`config.mk`:
```
export PLATFORM = asap7
export DESIGN_NAME = zigzag_block_sequencer
export DESIGN_NICKNAME = d
export VERILOG_FILES = /design/src/rtl/zigzag_ctrl_pkg.sv /design/src/rtl/zz_frame_counter.sv /design/src/rtl/zigzag_block_sequencer.sv
export SDC_FILE = /design/constraint.sdc
export NUM_CORES = 1
export LEC_CHECK = 0
export BUFFER_PORTS_ARGS = -buffer_cell BUFx3_ASAP7_75t_R
export CAP_MARGIN = 20
export CORE_MARGIN = 1
export CORE_UTILIZATION = 50
export CORNER = WC
export DETAILED_ROUTE_END_ITERATION = 6
export GPL_TIMING_DRIVEN = 0
export PLACE_DENSITY = 0.74
export SETUP_SLACK_MARGIN = 50.0
export SLEW_MARGIN = 20
export SYNTH_ARGS = -nofsm -noshare
export SYNTH_HDL_FRONTEND = slang
export SYNTH_SLANG_ARGS = --single-unit
```
`constraint.sdc`:
```
# times in ps, capacitances in fF
create_clock -name clock -period 677 [get_ports clock]
set_clock_uncertainty 5 [all_clocks]
set_input_delay 33.85 -clock clock [delete_from_list [all_inputs] [get_ports clock]]
set_output_delay 33.85 -clock clock [all_outputs]
set_load 2 [all_outputs]
```
`src/rtl/zigzag_ctrl_pkg.sv`:
```
// Shared types and constants for the zigzag block sequencer.
package zigzag_ctrl_pkg;

    typedef enum logic [1:0] {
        IDLE = 2'd0,
        ZZ   = 2'd1,
        HOLD = 2'd2
    } zz_state_t;

    localparam int ZZ_LATENCY_DEFAULT = 1;
    localparam int BLK_PIXELS         = 64;
    localparam int PIX_W              = 8;
    localparam int ZZ_BUS_W           = 512;

    // Widest latency counter needed for the supported 1..15 latency range.
    localparam int LAT_W = 4;

endpackage

```
`src/rtl/zz_frame_counter.sv`:
```
// Per-frame block counter with frame_done pulse; optional stall counter under ZZ_STALL_CNT_EN.
module zz_frame_counter
    import zigzag_ctrl_pkg::*;
#(
    parameter int CNT_W = 16
) (
    input  logic             clock,
    input  logic             reset_n,
    input  logic             deliver,
    input  logic             out_valid,
    input  logic             out_ready,
    input  logic [CNT_W-1:0] frame_blocks,
    output logic [CNT_W-1:0] blk_count,
    output logic             frame_done
`ifdef ZZ_STALL_CNT_EN
    ,
    output logic [CNT_W-1:0] stall_cycles
`endif
);

    logic last_blk;

    // frame_blocks == 0 means no frame boundary: count simply wraps.
    assign last_blk = (frame_blocks != '0) && (blk_count == frame_blocks - CNT_W'(1));

    always_ff @(posedge clock or negedge reset_n) begin
        if (!reset_n) begin
            blk_count  <= '0;
            frame_done <= 1'b0;
        end else if (deliver) begin
            blk_count  <= last_blk ? '0 : blk_count + CNT_W'(1);
            frame_done <= last_blk;
        end else begin
            frame_done <= 1'b0;
        end
    end

`ifdef ZZ_STALL_CNT_EN
    // frame_done cycle still shows the final count; cleared on the following edge.
    always_ff @(posedge clock or negedge reset_n) begin
        if (!reset_n) begin
            stall_cycles <= '0;
        end else if (frame_done) begin
            stall_cycles <= '0;
        end else if (out_valid && !out_ready && (stall_cycles != '1)) begin
            stall_cycles <= stall_cycles + CNT_W'(1);
        end
    end
`else
    logic unused_stall_inputs;
    assign unused_stall_inputs = out_valid ^ out_ready;
`endif

endmodule

```
`src/rtl/zigzag_block_sequencer.sv`:
```
// Load / reorder / hold sequencer for the 64x8-bit zigzag buffer.
// Optional stall counter port enabled by defining ZZ_STALL_CNT_EN.
module zigzag_block_sequencer
    import zigzag_ctrl_pkg::*;
#(
    parameter int ZZ_LATENCY = ZZ_LATENCY_DEFAULT,
    parameter int CNT_W      = 16
) (
    input  logic             clock,
    input  logic             reset_n,
    input  logic             blk_valid,
    output logic             blk_ready,
    output logic             load_en,
    output logic             zz_en,
    output logic             out_valid,
    input  logic             out_ready,
    input  logic [CNT_W-1:0] frame_blocks,
    output logic [CNT_W-1:0] blk_count,
    output logic             frame_done,
    output logic             busy
`ifdef ZZ_STALL_CNT_EN
    ,
    output logic [CNT_W-1:0] stall_cycles
`endif
);

    localparam logic [LAT_W-1:0] LAT_LOAD = LAT_W'(ZZ_LATENCY - 1);

    zz_state_t        state_q, state_d;
    logic [LAT_W-1:0] lat_q, lat_d;
    logic             deliver;

    always_ff @(posedge clock or negedge reset_n) begin
        if (!reset_n) begin
            state_q <= IDLE;
            lat_q   <= '0;
        end else begin
            state_q <= state_d;
            lat_q   <= lat_d;
        end
    end

    always_comb begin
        state_d   = state_q;
        lat_d     = lat_q;
        blk_ready = 1'b0;
        zz_en     = 1'b0;
        out_valid = 1'b0;
        busy      = 1'b1;
        case (state_q)
            IDLE: begin
                blk_ready = 1'b1;
                busy      = 1'b0;
                if (blk_valid) begin
                    state_d = ZZ;
                    lat_d   = LAT_LOAD;
                end
            end
            ZZ: begin
                zz_en = 1'b1;
                if (lat_q == '0) begin
                    state_d = HOLD;
                end else begin
                    lat_d = lat_q - LAT_W'(1);
                end
            end
            HOLD: begin
                out_valid = 1'b1;
                blk_ready = out_ready;
                // Delivery and the next accept share one edge, so no IDLE bubble.
                if (out_ready) begin
                    if (blk_valid) begin
                        state_d = ZZ;
                        lat_d   = LAT_LOAD;
                    end else begin
                        state_d = IDLE;
                    end
                end
            end
            default: begin
                state_d = IDLE;
                lat_d   = '0;
            end
        endcase
    end

    assign load_en = blk_valid & blk_ready;
    assign deliver = out_valid & out_ready;

    zz_frame_counter #(
        .CNT_W(CNT_W)
    ) u_frame_counter (
        .clock       (clock),
        .reset_n     (reset_n),
        .deliver     (deliver),
        .out_valid   (out_valid),
        .out_ready   (out_ready),
        .frame_blocks(frame_blocks),
        .blk_count   (blk_count),
        .frame_done  (frame_done)
`ifdef ZZ_STALL_CNT_EN
        ,
        .stall_cycles(stall_cycles)
`endif
    );

endmodule

```
Word-level counts from Yosys, hierarchy flattened --
Index checks and enable logic that the tools add are counted.
Storage, ports and cells: register bits 23, bits of input ports 20, word-level logic and storage cells 37
Operators by class: add/subtract/negate cells 3, equality and inequality tests 7, multiplexer cells 15, bitwise gates (word level) 2, reduce and logical (&&, ||, !) cells 6
Operator list (number):
- adder 16 x 1 -> 16 bit (second input constant) | 1
- equality test 16 bit | 1
- two-way mux 16 bit | 1
- nonzero test 16 bit | 1
- subtractor 16 x 1 -> 16 bit (second input constant) | 1
- two-way mux 4 bit | 3
- case mux 4 bit (3 select lines) | 1
- inequality test 2 bit (second input constant) | 4
- two-way mux 2 bit | 3
- case mux 2 bit (3 select lines) | 1
- two-way mux 1 bit | 5
- logical NOT 4 bit | 1
- subtractor 4 x 1 -> 4 bit (second input constant) | 1
- AND reduction 3 bit | 1
- AND 1 bit | 2
- equality test 2 x 1 -> 1 bit (second input constant) | 1
- equality test 2 bit (second input constant) | 1
- logical NOT 2 bit | 1
- case mux 1 bit (2 select lines) | 1
- AND reduction 2 bit | 1
- logical AND 1 bit | 1

Longest topological paths before layout --
Gate-level depths: netlist (run 1).
word-level depth 4, depth in mapped cells 8, depth with buffers taken out 7

Modules after synthesis --
A second synthesis (run 1) with hierarchy kept.
Second synthesis, totals: cells, all modules 199, area, all modules 27.265 µm²
By module, submodules not included:
- zz_frame_counter | instances 1, cells an instance 153, area an instance 21.418 µm², sequential area each 6.444 µm²
- zigzag_block_sequencer | instances 1, cells an instance 46, area an instance 5.847 µm², sequential area each 2.274 µm²

Worst setup path before layout (run 1) --
Ideal clock, no wire load.
kind register to register, start point register u_frame_counter.blk_count[1], end point register u_frame_counter.blk_count[14], data arrival time 547.8 ps, data required time 636.5 ps, path slack 88.8 ps, cell stages (with the launch flop) 8, path buffers 0, cells stage by stage DFFASRHQNx1 OR3x1 OR5x1 OR2x2 OR5x1 OR5x1 OAI21x1 AND3x1
Between the ends: word-level cells in the longest chain between the ends 3, elaborated cells between the ends (all ways) 4, classes of those cells add/sub: 1; eq/ne: 1; mux: 1; reduce/logical: 1
RTL lines:
- from (decl) | line zz_frame_counter.sv:13 | output logic [CNT_W-1:0] blk_count,
- from (signal assigned) | line zz_frame_counter.sv:31 | blk_count <= last_blk ? '0 : blk_count + CNT_W'(1);
- parallel branches: the longest is 2 deep, another holds adder 16 x 1 -> 16 bit
- two-way mux 16 bit (*) | line zz_frame_counter.sv:31
Every way passes the cells marked *. A chain may end at the register's enable or synchronous reset.

Worst setup path in the final report (run 1) --
Same ends and word-level chain as after synthesis.

==> reports/qor.yml, run 1 <==
outcome: "finished, final reports clean"
vias: 1876
grt_pass1_wl_um: 691
finalMaxSlewViolations: 0
cts.sinks: 23
dr.pass1.iters: 3
fin_nets: 279
timing.hold.ws_ps: 12.6
path_max_fanout: 5
syn_inst: 185
stdcell_count: 308
m2Wirelength_um: 163
finalCriticalPeriod_ps: 611
path_clk_slew_ps: 58
via_per_inst: 6.09
yosysMostFrequentCell: "INVx1"
grt_max_degree: 24
ant_nets: 0
setup_viol: 0
wl_per_cell_um: 1.39
setup.worst_path.start: "u_frame_counter.blk_count[1]$_DFFE_PN0P_"
post-route-period-util_pct: 90.3
tightest_slew_ps: 156
antenna_cells: 0
place.gp.congestion: 0.553
maxCapViolCount: 0
fin_ws_ps: 65.8
cts_inserted_buffers: 3
htree_num_levels: 1
root_buffer: "BUFx2"
rows: 25
rr_startpoint: "u_frame_counter.blk_count[1]$_DFFE_PN0P_"
dp.cells: 298
cts_tree: "done"
synth_area_leaders: "DFFASRHQNx1 35%, XNOR2x2 12%, XOR2x2 5.1%"
yosysTopAreaCell: "DFFASRHQNx1"
critPathKind: "register to register"
grt_usage_pct: 6.62
wl_m3_um: 199
end_kind: "register"
clk_latency_ps: 71
grt.overflow.total: 0
synth_top_area_share_pct: 34.8
drt_wl_total_um: 428
fin_tns_setup_ps: 0
hpwl_um: 351
portBuffers: 41
layout-drive-gt1-share_pct: 41.9
powerDensity_nw_per_um2: 4140
startpoint_type: "register"
die_w_um: 9.08
ys.flop_type: "DFFASRHQNx1"
async_flop_share_pct: 100
ir_worst_vdd_v: 0.00117
p_leak_nw: 297
required_ps: 718
total_power_mw: 0.132
start_util_pct: 52.9
rsz0062_at_grt: "no"
cts_buffer_depth: 2
cp.arrival_ps: 652
hold_viol: 0
die_area_um2: 82.4
slew_headroom_pct: 51.1
core_um2: 47.4
yosys_warnings: 1
ys_ff_latch: 23
drt_iter0_drc: 25
grt_pass1_vias: 1693
m4_length_um: 40
post-route-drc-count: 0
dp_slack_ps: 63.1
hp-class: "primary input to asynchronous set/reset pin"
seq_area_frac_synth_pct: 34.8
ioPinCount: 42
ctsResizeCount: 0
avgSynthCellArea_um2: 0.135
netlist_area_um2: 25.0
synth.distinct_cells: 26
die_h_um: 9.08
fmax_ghz: 1.64
synth_common_cells: "24 x INVx1, 23 x DFFASRHQNx1, 19 x XNOR2x2"
synthToLayoutAreaGrowth_pct: 26.9
final timing paths:
check,endpoint,slack [ps],cells past startpoint
worst max register to register,u_frame_counter.blk_count[14]$_DFFE_PN0P_,66,7
worst min-delay path,u_frame_counter.blk_count[13]$_DFFE_PN0P_,13,3
worst min register to register,lat_q[3]$_DFFE_PN0P_,86,1
worst max-delay path,u_frame_counter.blk_count[14]$_DFFE_PN0P_,66,7
min in group clock,state_q[0]$_DFFE_PN0P_,13,3
max in group asynchronous,u_frame_counter.blk_count[14]$_DFFE_PN0P_,609,3
cells in the final DEF (no fill, tap or decap), drive strengths merged, types with 9 or more instances in the layout:
cell,netlist,layout
TIEHI,1,23
NOR2,9,9
NAND2,9,9
AND2,13,13
BUF,4,55
DFFASRHQN,23,23
XNOR2,22,22
OR3,13,13
INV,24,24
AND3,11,11
OR4,9,9
stage by stage:
stage / util (%) / area (um2)
6_report: 67.1 / 31.8
5_1_grt: 67.1 / 31.8
2_1_floorplan: - / 26.0
3_5_place_dp: 65.5 / 31.1
3_3_place_gp: 65.5 / 31.1
4_1_cts: 66.5 / 31.5
cells by family (layout without fill, tap and decap cells):
logic type,count (synthesis),after routing,synth area share (%)
AO/OA/AOI/OAI,19,19,8.50
AND/OR/NAND/NOR,83,83,31.3
flip-flops,23,23,34.8
XOR/XNOR,30,30,19.4
buffers and inverters,28,79,5.36
adder cells (fa/ha/maj),1,1,0.524
other,1,23,0.175
routing by layer:
metal	share of wire (%)	GRT usage [%]	vias up
M3	46	12.2	110
M2	38	15.4	996
M4	9.3	2.02	32
M5	5.8	2.87	0
M7	0	0	-
M6	0	0	0
M1	-	-	738
power by group:
part	total, mW	switching (mW)	internal [mW]
clock	0.0137	0.00902	0.00470
combinational	0.0731	0.0310	0.0419
sequential	0.0448	0.00861	0.0361
timing repair:
item,in CTS,in global routing
setup buffers,0,4
hold buffers,2,0
setup endpoints to repair,0,3
endpoints found under the hold margin,23,0
flip-flops by register name, indices dropped and copies added (netlist names):
register / flops
lat_q: 4
state_q: 2
u_frame_counter.blk_count: 16
u_frame_counter.frame_done: 1
critical path: stages (launching register included):
cell,delay [ps]
DFFASRHQNx1,124
OR3x1,59
OR5x1,92
OR2x2,52
OR5x1,92
OR5x1,98
OAI21x1,24
AND3x1,40
cell type report:
class	instances	area [um2]
Sequential cell	23	8.72
Fill cell	292	15.6
Inverter	24	1.05
Timing Repair Buffer	47	4.02
Multi-Input combinational cell	133	14.9
Tie cell	23	1.01
Buffer	4	0.292
Clock buffer	4	0.292
Tap cell	50	1.46
(Power assumes the default switching activity.)
==> inputs of run 2 (changes only) <==
--- a/config.mk
+++ b/config.mk
@@ -10,6 +10,7 @@
 export CORE_MARGIN = 1
 export CORE_UTILIZATION = 50
 export CORNER = WC
+export CTS_BUF_LIST = BUFx16f_ASAP7_75t_R
 export DETAILED_ROUTE_END_ITERATION = 6
 export GPL_TIMING_DRIVEN = 0
 export PLACE_DENSITY = 0.74
==> run 2 against run 1 <==
Compared with the run above: maximum frequency grew 0.23%; final area is 1.6% higher; core utilization up 1.0 points; critical path depth did not move; first-iteration DRC count is 12% lower; critical path type unchanged.
==> reports/qor.yml, run 2 (same netlist as run 1, synthesis figures left out) <==
outcome: "finished, final reports clean"  # unchanged
post-route-drc-count: 0  # unchanged
finalCriticalPeriod_ps: 610  # was 611 ps
ant_nets: 0  # unchanged
grt_usage_pct: 6.76  # was 6.62%
r2r_end: "u_frame_counter.blk_count[14]$_DFFE_PN0P_"  # unchanged
finalMaxSlewViolations: 0  # unchanged
die_h_um: 9.08  # unchanged
dp.cells: 298  # unchanged
cts_inserted_buffers: 3  # unchanged
clk_latency_ps: 51  # was 71 ps
rsz0062_at_grt: "no"  # unchanged
ir_worst_vdd_v: 0.00129  # was 0.00117 V
dr.pass1.iters: 3  # unchanged
place.gp.congestion: 0.553  # unchanged
via_per_inst: 6.16  # was 6.09
path_buf_inv: 0  # unchanged
fin_tns_setup_ps: 0  # unchanged
critPathKind: "register to register"  # unchanged
die_area_um2: 82.4  # unchanged
fin_nets: 276  # was 279
slew_headroom_pct: 65.0  # was 51.1%
r2r_slack_ps: 67  # was 66 ps
final_cell_mix: "41 x BUFx3, 25 x INVx1, 23 x DFFASRHQNx1, 23 x TIEHIx1, 19 x XNOR2x2"  # was 41 x BUFx3, 24 x INVx1, 23 x DFFASRHQNx1, 23 x TIEHIx1, 19 x XNOR2x2
drt_iter0_drc: 22  # was 25
fmax_ghz: 1.64  # about the same
setup_viol: 0  # unchanged
post-route-period-util_pct: 90.1  # was 90.3%
grt_max_degree: 24  # unchanged
p_leak_nw: 312  # was 297 nW
tightest_slew_ps: 112  # was 156 ps
hold_viol: 0  # unchanged
vias: 1880  # was 1876
reg2regPathDepth: 7  # unchanged
cpMaxStageDelayCell: "DFFASRHQNx1"  # unchanged
required_ps: 691  # was 718 ps
largest-register: "u_frame_counter.blk_count"  # unchanged
stdcell_count: 305  # was 308
cts_tree: "done"  # unchanged
grt_pass1_vias: 1694  # was 1693
max_stage_delay_ps: 114  # was 124 ps
cts.sinks: 23  # unchanged
reg_top3: "u_frame_counter.blk_count: 16 flops, lat_q: 4 flops, state_q: 2 flops"  # unchanged
end_kind: "register"  # unchanged
maxCapViolCount: 0  # unchanged
htree_num_levels: 1  # unchanged
start_util_pct: 52.9  # unchanged
critPathTopFamily: "simple AND/OR/NAND/NOR gates"  # unchanged
layout-drive-gt1-share_pct: 40.8  # was 41.9%
root_buffer: "BUFx16f"  # was BUFx2
grt.overflow.total: 0  # unchanged
grt_pass1_wl_um: 699  # was 691 um
synthToLayoutAreaGrowth_pct: 28.9  # was 26.9%
ctsResizeCount: 0  # unchanged
crit_top_cell: "OR5x1"  # unchanged
hp-class: "primary input to asynchronous set/reset pin"  # unchanged
startpoint_type: "register"  # unchanged
wl_per_cell_um: 1.43  # was 1.39 um
ioPinCount: 42  # unchanged
final_common_cell: "BUFx3"  # unchanged
rows: 25  # unchanged
nFillCells: 287  # was 292
die_w_um: 9.08  # unchanged
cp.arrival_ps: 623  # was 652 ps
cp_cell_sequence: "OR3x1, OR5x1, OR2x2, OR5x1, OR5x1, OAI21x1, AND3x1"  # unchanged
rr_startpoint: "u_frame_counter.blk_count[0]$_DFFE_PN0P_"  # was u_frame_counter.blk_count[1]$_DFFE_PN0P_
core_um2: 47.4  # unchanged
portBuffers: 41  # unchanged
cts_buffer_depth: 2  # unchanged
antenna_cells: 0  # unchanged
drt_wl_total_um: 435  # was 428 um
largest_reg_flops: 16  # unchanged
powerDensity_nw_per_um2: 4720  # was 4140 nW/um2
path_clk_slew_ps: 15  # was 58 ps
path_max_fanout: 5  # unchanged
hpwl_um: 351  # unchanged
==> run 2: changes by cell type in the layout (fill, tap and decap cells not counted), sizes merged <==
| cell | before | now |
|---|---|---|
| INV | 24 | 25 |
| BUF | 55 | 51 |
==> run 2: stage by stage <==
stage	total power [mW]	cell area, um2	setup WS (ps)	hold slack [ps]	utilization [%]
CTS	0.152	32.1	60.0	12.6	67.8
global placement	0.115	31.1	63.4	47.3	65.5
floorplan	0.0968	26.0	88.8	0.602	-
finish	0.152	32.3	67.2	9.32	68.1
global route	0.158	32.3	53.1	15.3	68.1
detailed placement	0.116	31.1	63.1	47.7	65.5
==> run 2: worst max-delay path by stage <==
stage,from,endpoint,slack (ps),cells after the start
6_report,u_frame_counter.blk_count[0]$_DFFE_PN0P_,u_frame_counter.blk_count[14]$_DFFE_PN0P_,67,7
5_1_grt,u_frame_counter.blk_count[0]$_DFFE_PN0P_,u_frame_counter.blk_count[14]$_DFFE_PN0P_,53,7
4_1_cts,u_frame_counter.blk_count[1]$_DFFE_PN0P_,u_frame_counter.blk_count[14]$_DFFE_PN0P_,60,7
3_5_place_dp,u_frame_counter.blk_count[1]$_DFFE_PN0P_,u_frame_counter.blk_count[14]$_DFFE_PN0P_,63,7
3_3_place_gp,u_frame_counter.blk_count[1]$_DFFE_PN0P_,u_frame_counter.blk_count[14]$_DFFE_PN0P_,63,7
2_1_floorplan,u_frame_counter.blk_count[1]$_DFFE_PN0P_,u_frame_counter.blk_count[14]$_DFFE_PN0P_,89,7
==> run 2: final cells by class <==
| class | count | area, um2 | area share [%] |
|---|---|---|---|
| clock inverters | 1 | 0.0437 | 0.136 |
| multi-input cells | 133 | 14.9 | 46.3 |
| repair buffers | 44 | 3.81 | 11.8 |
| flip-flops and latches | 23 | 8.72 | 27.0 |
| clock buffers | 3 | 0.962 | 2.98 |
| tie cells | 23 | 1.01 | 3.12 |
| well taps | 50 | 1.46 | 4.52 |
| inverters | 24 | 1.05 | 3.25 |
| plain buffers | 4 | 0.292 | 0.903 |
==> run 2: layer usage <==
layer	vias to the layer above	GRT usage [%]	part of all wire, %	wire, um
M7	-	0	0	0
M6	0	0	0	0
M5	0	3.03	5.7	25
M4	32	2.17	10	45
M3	126	12.5	46	202
M2	990	15.5	37	162
M1	732	-	-	-
==> run 2: report_power, final <==
group          switching, mW  internal (mW)
clock network         0.0111         0.0242
logic                 0.0305         0.0407
registers            0.00902         0.0366
==> run 2: repair_timing <==
item	CTS	global route
setup buffers	0	2
setup endpoints to repair	0	1
hold buffers	1	0
endpoints found under the hold margin	23	0
==> inputs of run 3 (changes only) <==
--- a/config.mk
+++ b/config.mk
@@ -13,7 +13,7 @@
 export CTS_BUF_LIST = BUFx16f_ASAP7_75t_R
 export DETAILED_ROUTE_END_ITERATION = 6
 export GPL_TIMING_DRIVEN = 0
-export PLACE_DENSITY = 0.74
+export PLACE_DENSITY_LB_ADDON = 0.08
 export SETUP_SLACK_MARGIN = 50.0
 export SLEW_MARGIN = 20
 export SYNTH_ARGS = -nofsm -noshare
==> run 3 against run 2 <==
Compared with the run above: first-iteration DRC count decreased by 36%; die area unchanged; final area about the same; wire length increased by 5.5%; via count decreased by 0.37%.
==> reports/qor.yml, run 3 (same netlist as run 1, synthesis figures left out) <==
dr.pass1.iters: 3  # unchanged
wl_per_cell_um: 1.50  # was 1.43 um
ant_nets: 0  # unchanged
drt_wl_total_um: 459  # was 435 um
cp.arrival_ps: 630  # was 623 ps
setup_viol: 0  # unchanged
die_area_um2: 82.4  # unchanged
max_stage_delay_ps: 114  # about the same
finalMaxSlewViolations: 0  # unchanged
vias: 1873  # was 1880
die_h_um: 9.08  # unchanged
ir_worst_vdd_v: 0.00150  # was 0.00129 V
largest_reg_flops: 16  # unchanged
ioPinCount: 42  # unchanged
slew_headroom_pct: 66.5  # was 65.0%
fmax_ghz: 1.63  # was 1.64 GHz
r2r_end: "u_frame_counter.blk_count[14]$_DFFE_PN0P_"  # unchanged
rr_startpoint: "u_frame_counter.blk_count[1]$_DFFE_PN0P_"  # was u_frame_counter.blk_count[0]$_DFFE_PN0P_
core_um2: 47.4  # unchanged
cts_tree: "done"  # unchanged
layout.area.seq_um2: 8.72  # unchanged
maxCapViolCount: 0  # unchanged
r2r_slack_ps: 62  # was 67 ps
grt_pass1_wl_um: 742  # was 699 um
startpoint_type: "register"  # unchanged
clk_latency_ps: 52  # was 51 ps
finalCriticalPeriod_ps: 615  # was 610 ps
m2Wirelength_um: 164  # was 162 um
final_common_cell: "BUFx3"  # unchanged
multi_input_area_um2: 14.9  # unchanged
post-route-period-util_pct: 90.8  # was 90.1%
grt_pass1_vias: 1781  # was 1694
outcome: "finished, final reports clean"  # unchanged
grt_usage_pct: 7.06  # was 6.76%
die_w_um: 9.08  # unchanged
hpwl_um: 364  # was 351 um
rows: 25  # unchanged
root_buffer: "BUFx16f"  # unchanged
tightest_slew_ps: 107  # was 112 ps
cts_inserted_buffers: 3  # unchanged
synthToLayoutAreaGrowth_pct: 28.9  # about the same
start_util_pct: 52.9  # unchanged
path_buf_inv: 0  # unchanged
placed_area_um2: 31.1  # unchanged
ctsResizeCount: 0  # unchanged
hp-class: "primary input to asynchronous set/reset pin"  # unchanged
final_cell_mix: "41 x BUFx3, 24 x INVx1, 23 x DFFASRHQNx1, 23 x TIEHIx1, 19 x XNOR2x2"  # was 41 x BUFx3, 25 x INVx1, 23 x DFFASRHQNx1, 23 x TIEHIx1, 19 x XNOR2x2
wl_m3_um: 226  # was 202 um
antenna_cells: 0  # unchanged
grt_max_degree: 24  # unchanged
nFillCells: 274  # was 287
critPathTopFamily: "simple AND/OR/NAND/NOR gates"  # unchanged
place.gp.congestion: 0.536  # was 0.553
fin_area_um2: 32.3  # about the same
cts.sinks: 23  # unchanged
reg_top3: "u_frame_counter.blk_count: 16 flops, lat_q: 4 flops, state_q: 2 flops"  # unchanged
critPathKind: "register to register"  # unchanged
grt.overflow.total: 0  # unchanged
required_ps: 693  # was 691 ps
p_leak_nw: 312  # about the same
fin_nets: 276  # unchanged
cts_buffer_depth: 2  # unchanged
via_per_inst: 6.14  # was 6.16
drt_iter0_drc: 14  # was 22
timing.hold.ws_ps: 8.71  # was 9.32 ps
rsz0062_at_grt: "no"  # unchanged
largest-register: "u_frame_counter.blk_count"  # unchanged
cpMaxStageDelayCell: "DFFASRHQNx1"  # unchanged
htree_num_levels: 1  # unchanged
crit_top_cell: "OR5x1"  # unchanged
end_kind: "register"  # unchanged
hold_viol: 0  # unchanged
cp_cell_sequence: "OR3x1, OR5x1, OR2x2, OR5x1, OR5x1, OAI21x1, AND3x1"  # unchanged
portBuffers: 41  # unchanged
post-route-drc-count: 0  # unchanged
powerDensity_nw_per_um2: 4740  # was 4720 nW/um2
fin_tns_setup_ps: 0  # unchanged
layout-drive-gt1-share_pct: 41.2  # was 40.8%
path_clk_slew_ps: 16  # was 15 ps
path_max_fanout: 6  # was 5
m4_length_um: 46  # was 45 um
reg2regPathDepth: 7  # unchanged
==> run 3: through the flow <==
| step | power, mW | setup slack (ps) | utilization (%) | std cells |
|---|---|---|---|---|
| global placement | 0.116 | 63.7 | 65.5 | 298 |
| CTS | 0.152 | 57.4 | 67.8 | 303 |
| detailed placement | 0.116 | 60.7 | 65.5 | 298 |
| finish | 0.153 | 62.1 | 68.2 | 305 |
| floorplan | 0.0968 | 88.8 | - | 207 |
| global route | 0.158 | 50.2 | 68.2 | 305 |
==> run 3: worst max-delay path by stage <==
stage / endpoint / start / slack (ps) / cells past startpoint
after CTS: u_frame_counter.blk_count[14]$_DFFE_PN0P_ / u_frame_counter.blk_count[1]$_DFFE_PN0P_ / 57 / 7
after floorplan: u_frame_counter.blk_count[14]$_DFFE_PN0P_ / u_frame_counter.blk_count[1]$_DFFE_PN0P_ / 89 / 7
after detailed placement: u_frame_counter.blk_count[14]$_DFFE_PN0P_ / u_frame_counter.blk_count[1]$_DFFE_PN0P_ / 61 / 7
after global placement: u_frame_counter.blk_count[14]$_DFFE_PN0P_ / u_frame_counter.blk_count[1]$_DFFE_PN0P_ / 64 / 7
after global routing: u_frame_counter.blk_count[14]$_DFFE_PN0P_ / u_frame_counter.blk_count[1]$_DFFE_PN0P_ / 50 / 7
final: u_frame_counter.blk_count[14]$_DFFE_PN0P_ / u_frame_counter.blk_count[1]$_DFFE_PN0P_ / 62 / 7
==> run 3: per-layer routing <==
layer | vias up | part of all wire, % | track usage, %
M1 | 735 | - | -
M2 | 1005 | 36 | 14.9
M3 | 109 | 49 | 14.7
M4 | 24 | 10 | 2.33
M5 | 0 | 4.8 | 2.33
M6 | 0 | 0 | 0
M7 | - | 0 | 0
==> run 3: area by class of cell <==
class	count	share of cell area, %
Multi-Input combinational cell	133	46.3
Sequential cell	23	27.0
Timing Repair Buffer	44	11.8
Tap cell	50	4.51
Inverter	24	3.25
Tie cell	23	3.12
Clock buffer	3	2.98
Buffer	4	0.903
Clock inverter	1	0.181
==> run 3: power breakdown <==
group          total, mW  internal [mW]  switching (mW)  leakage [nW]
Combinational     0.0715         0.0407          0.0306           236
Sequential        0.0457         0.0366         0.00907          54.4
Clock             0.0357         0.0243          0.0114          21.9
Total              0.153          0.102          0.0511           312
==> run 3: worst register-to-register path: stages, from the launching register on <==
cell	delay [ps]
DFFASRHQNx1	114
OR3x1	60
OR5x1	95
OR2x2	54
OR5x1	92
OR5x1	100
OAI21x1	25
AND3x1	40
==> run 3: what timing repair did <==
item / in CTS / in global routing
hold buffers: 1 / 0
setup endpoints to repair: 0 / 3
endpoints found under the hold margin: 23 / 0
setup buffers: 0 / 2
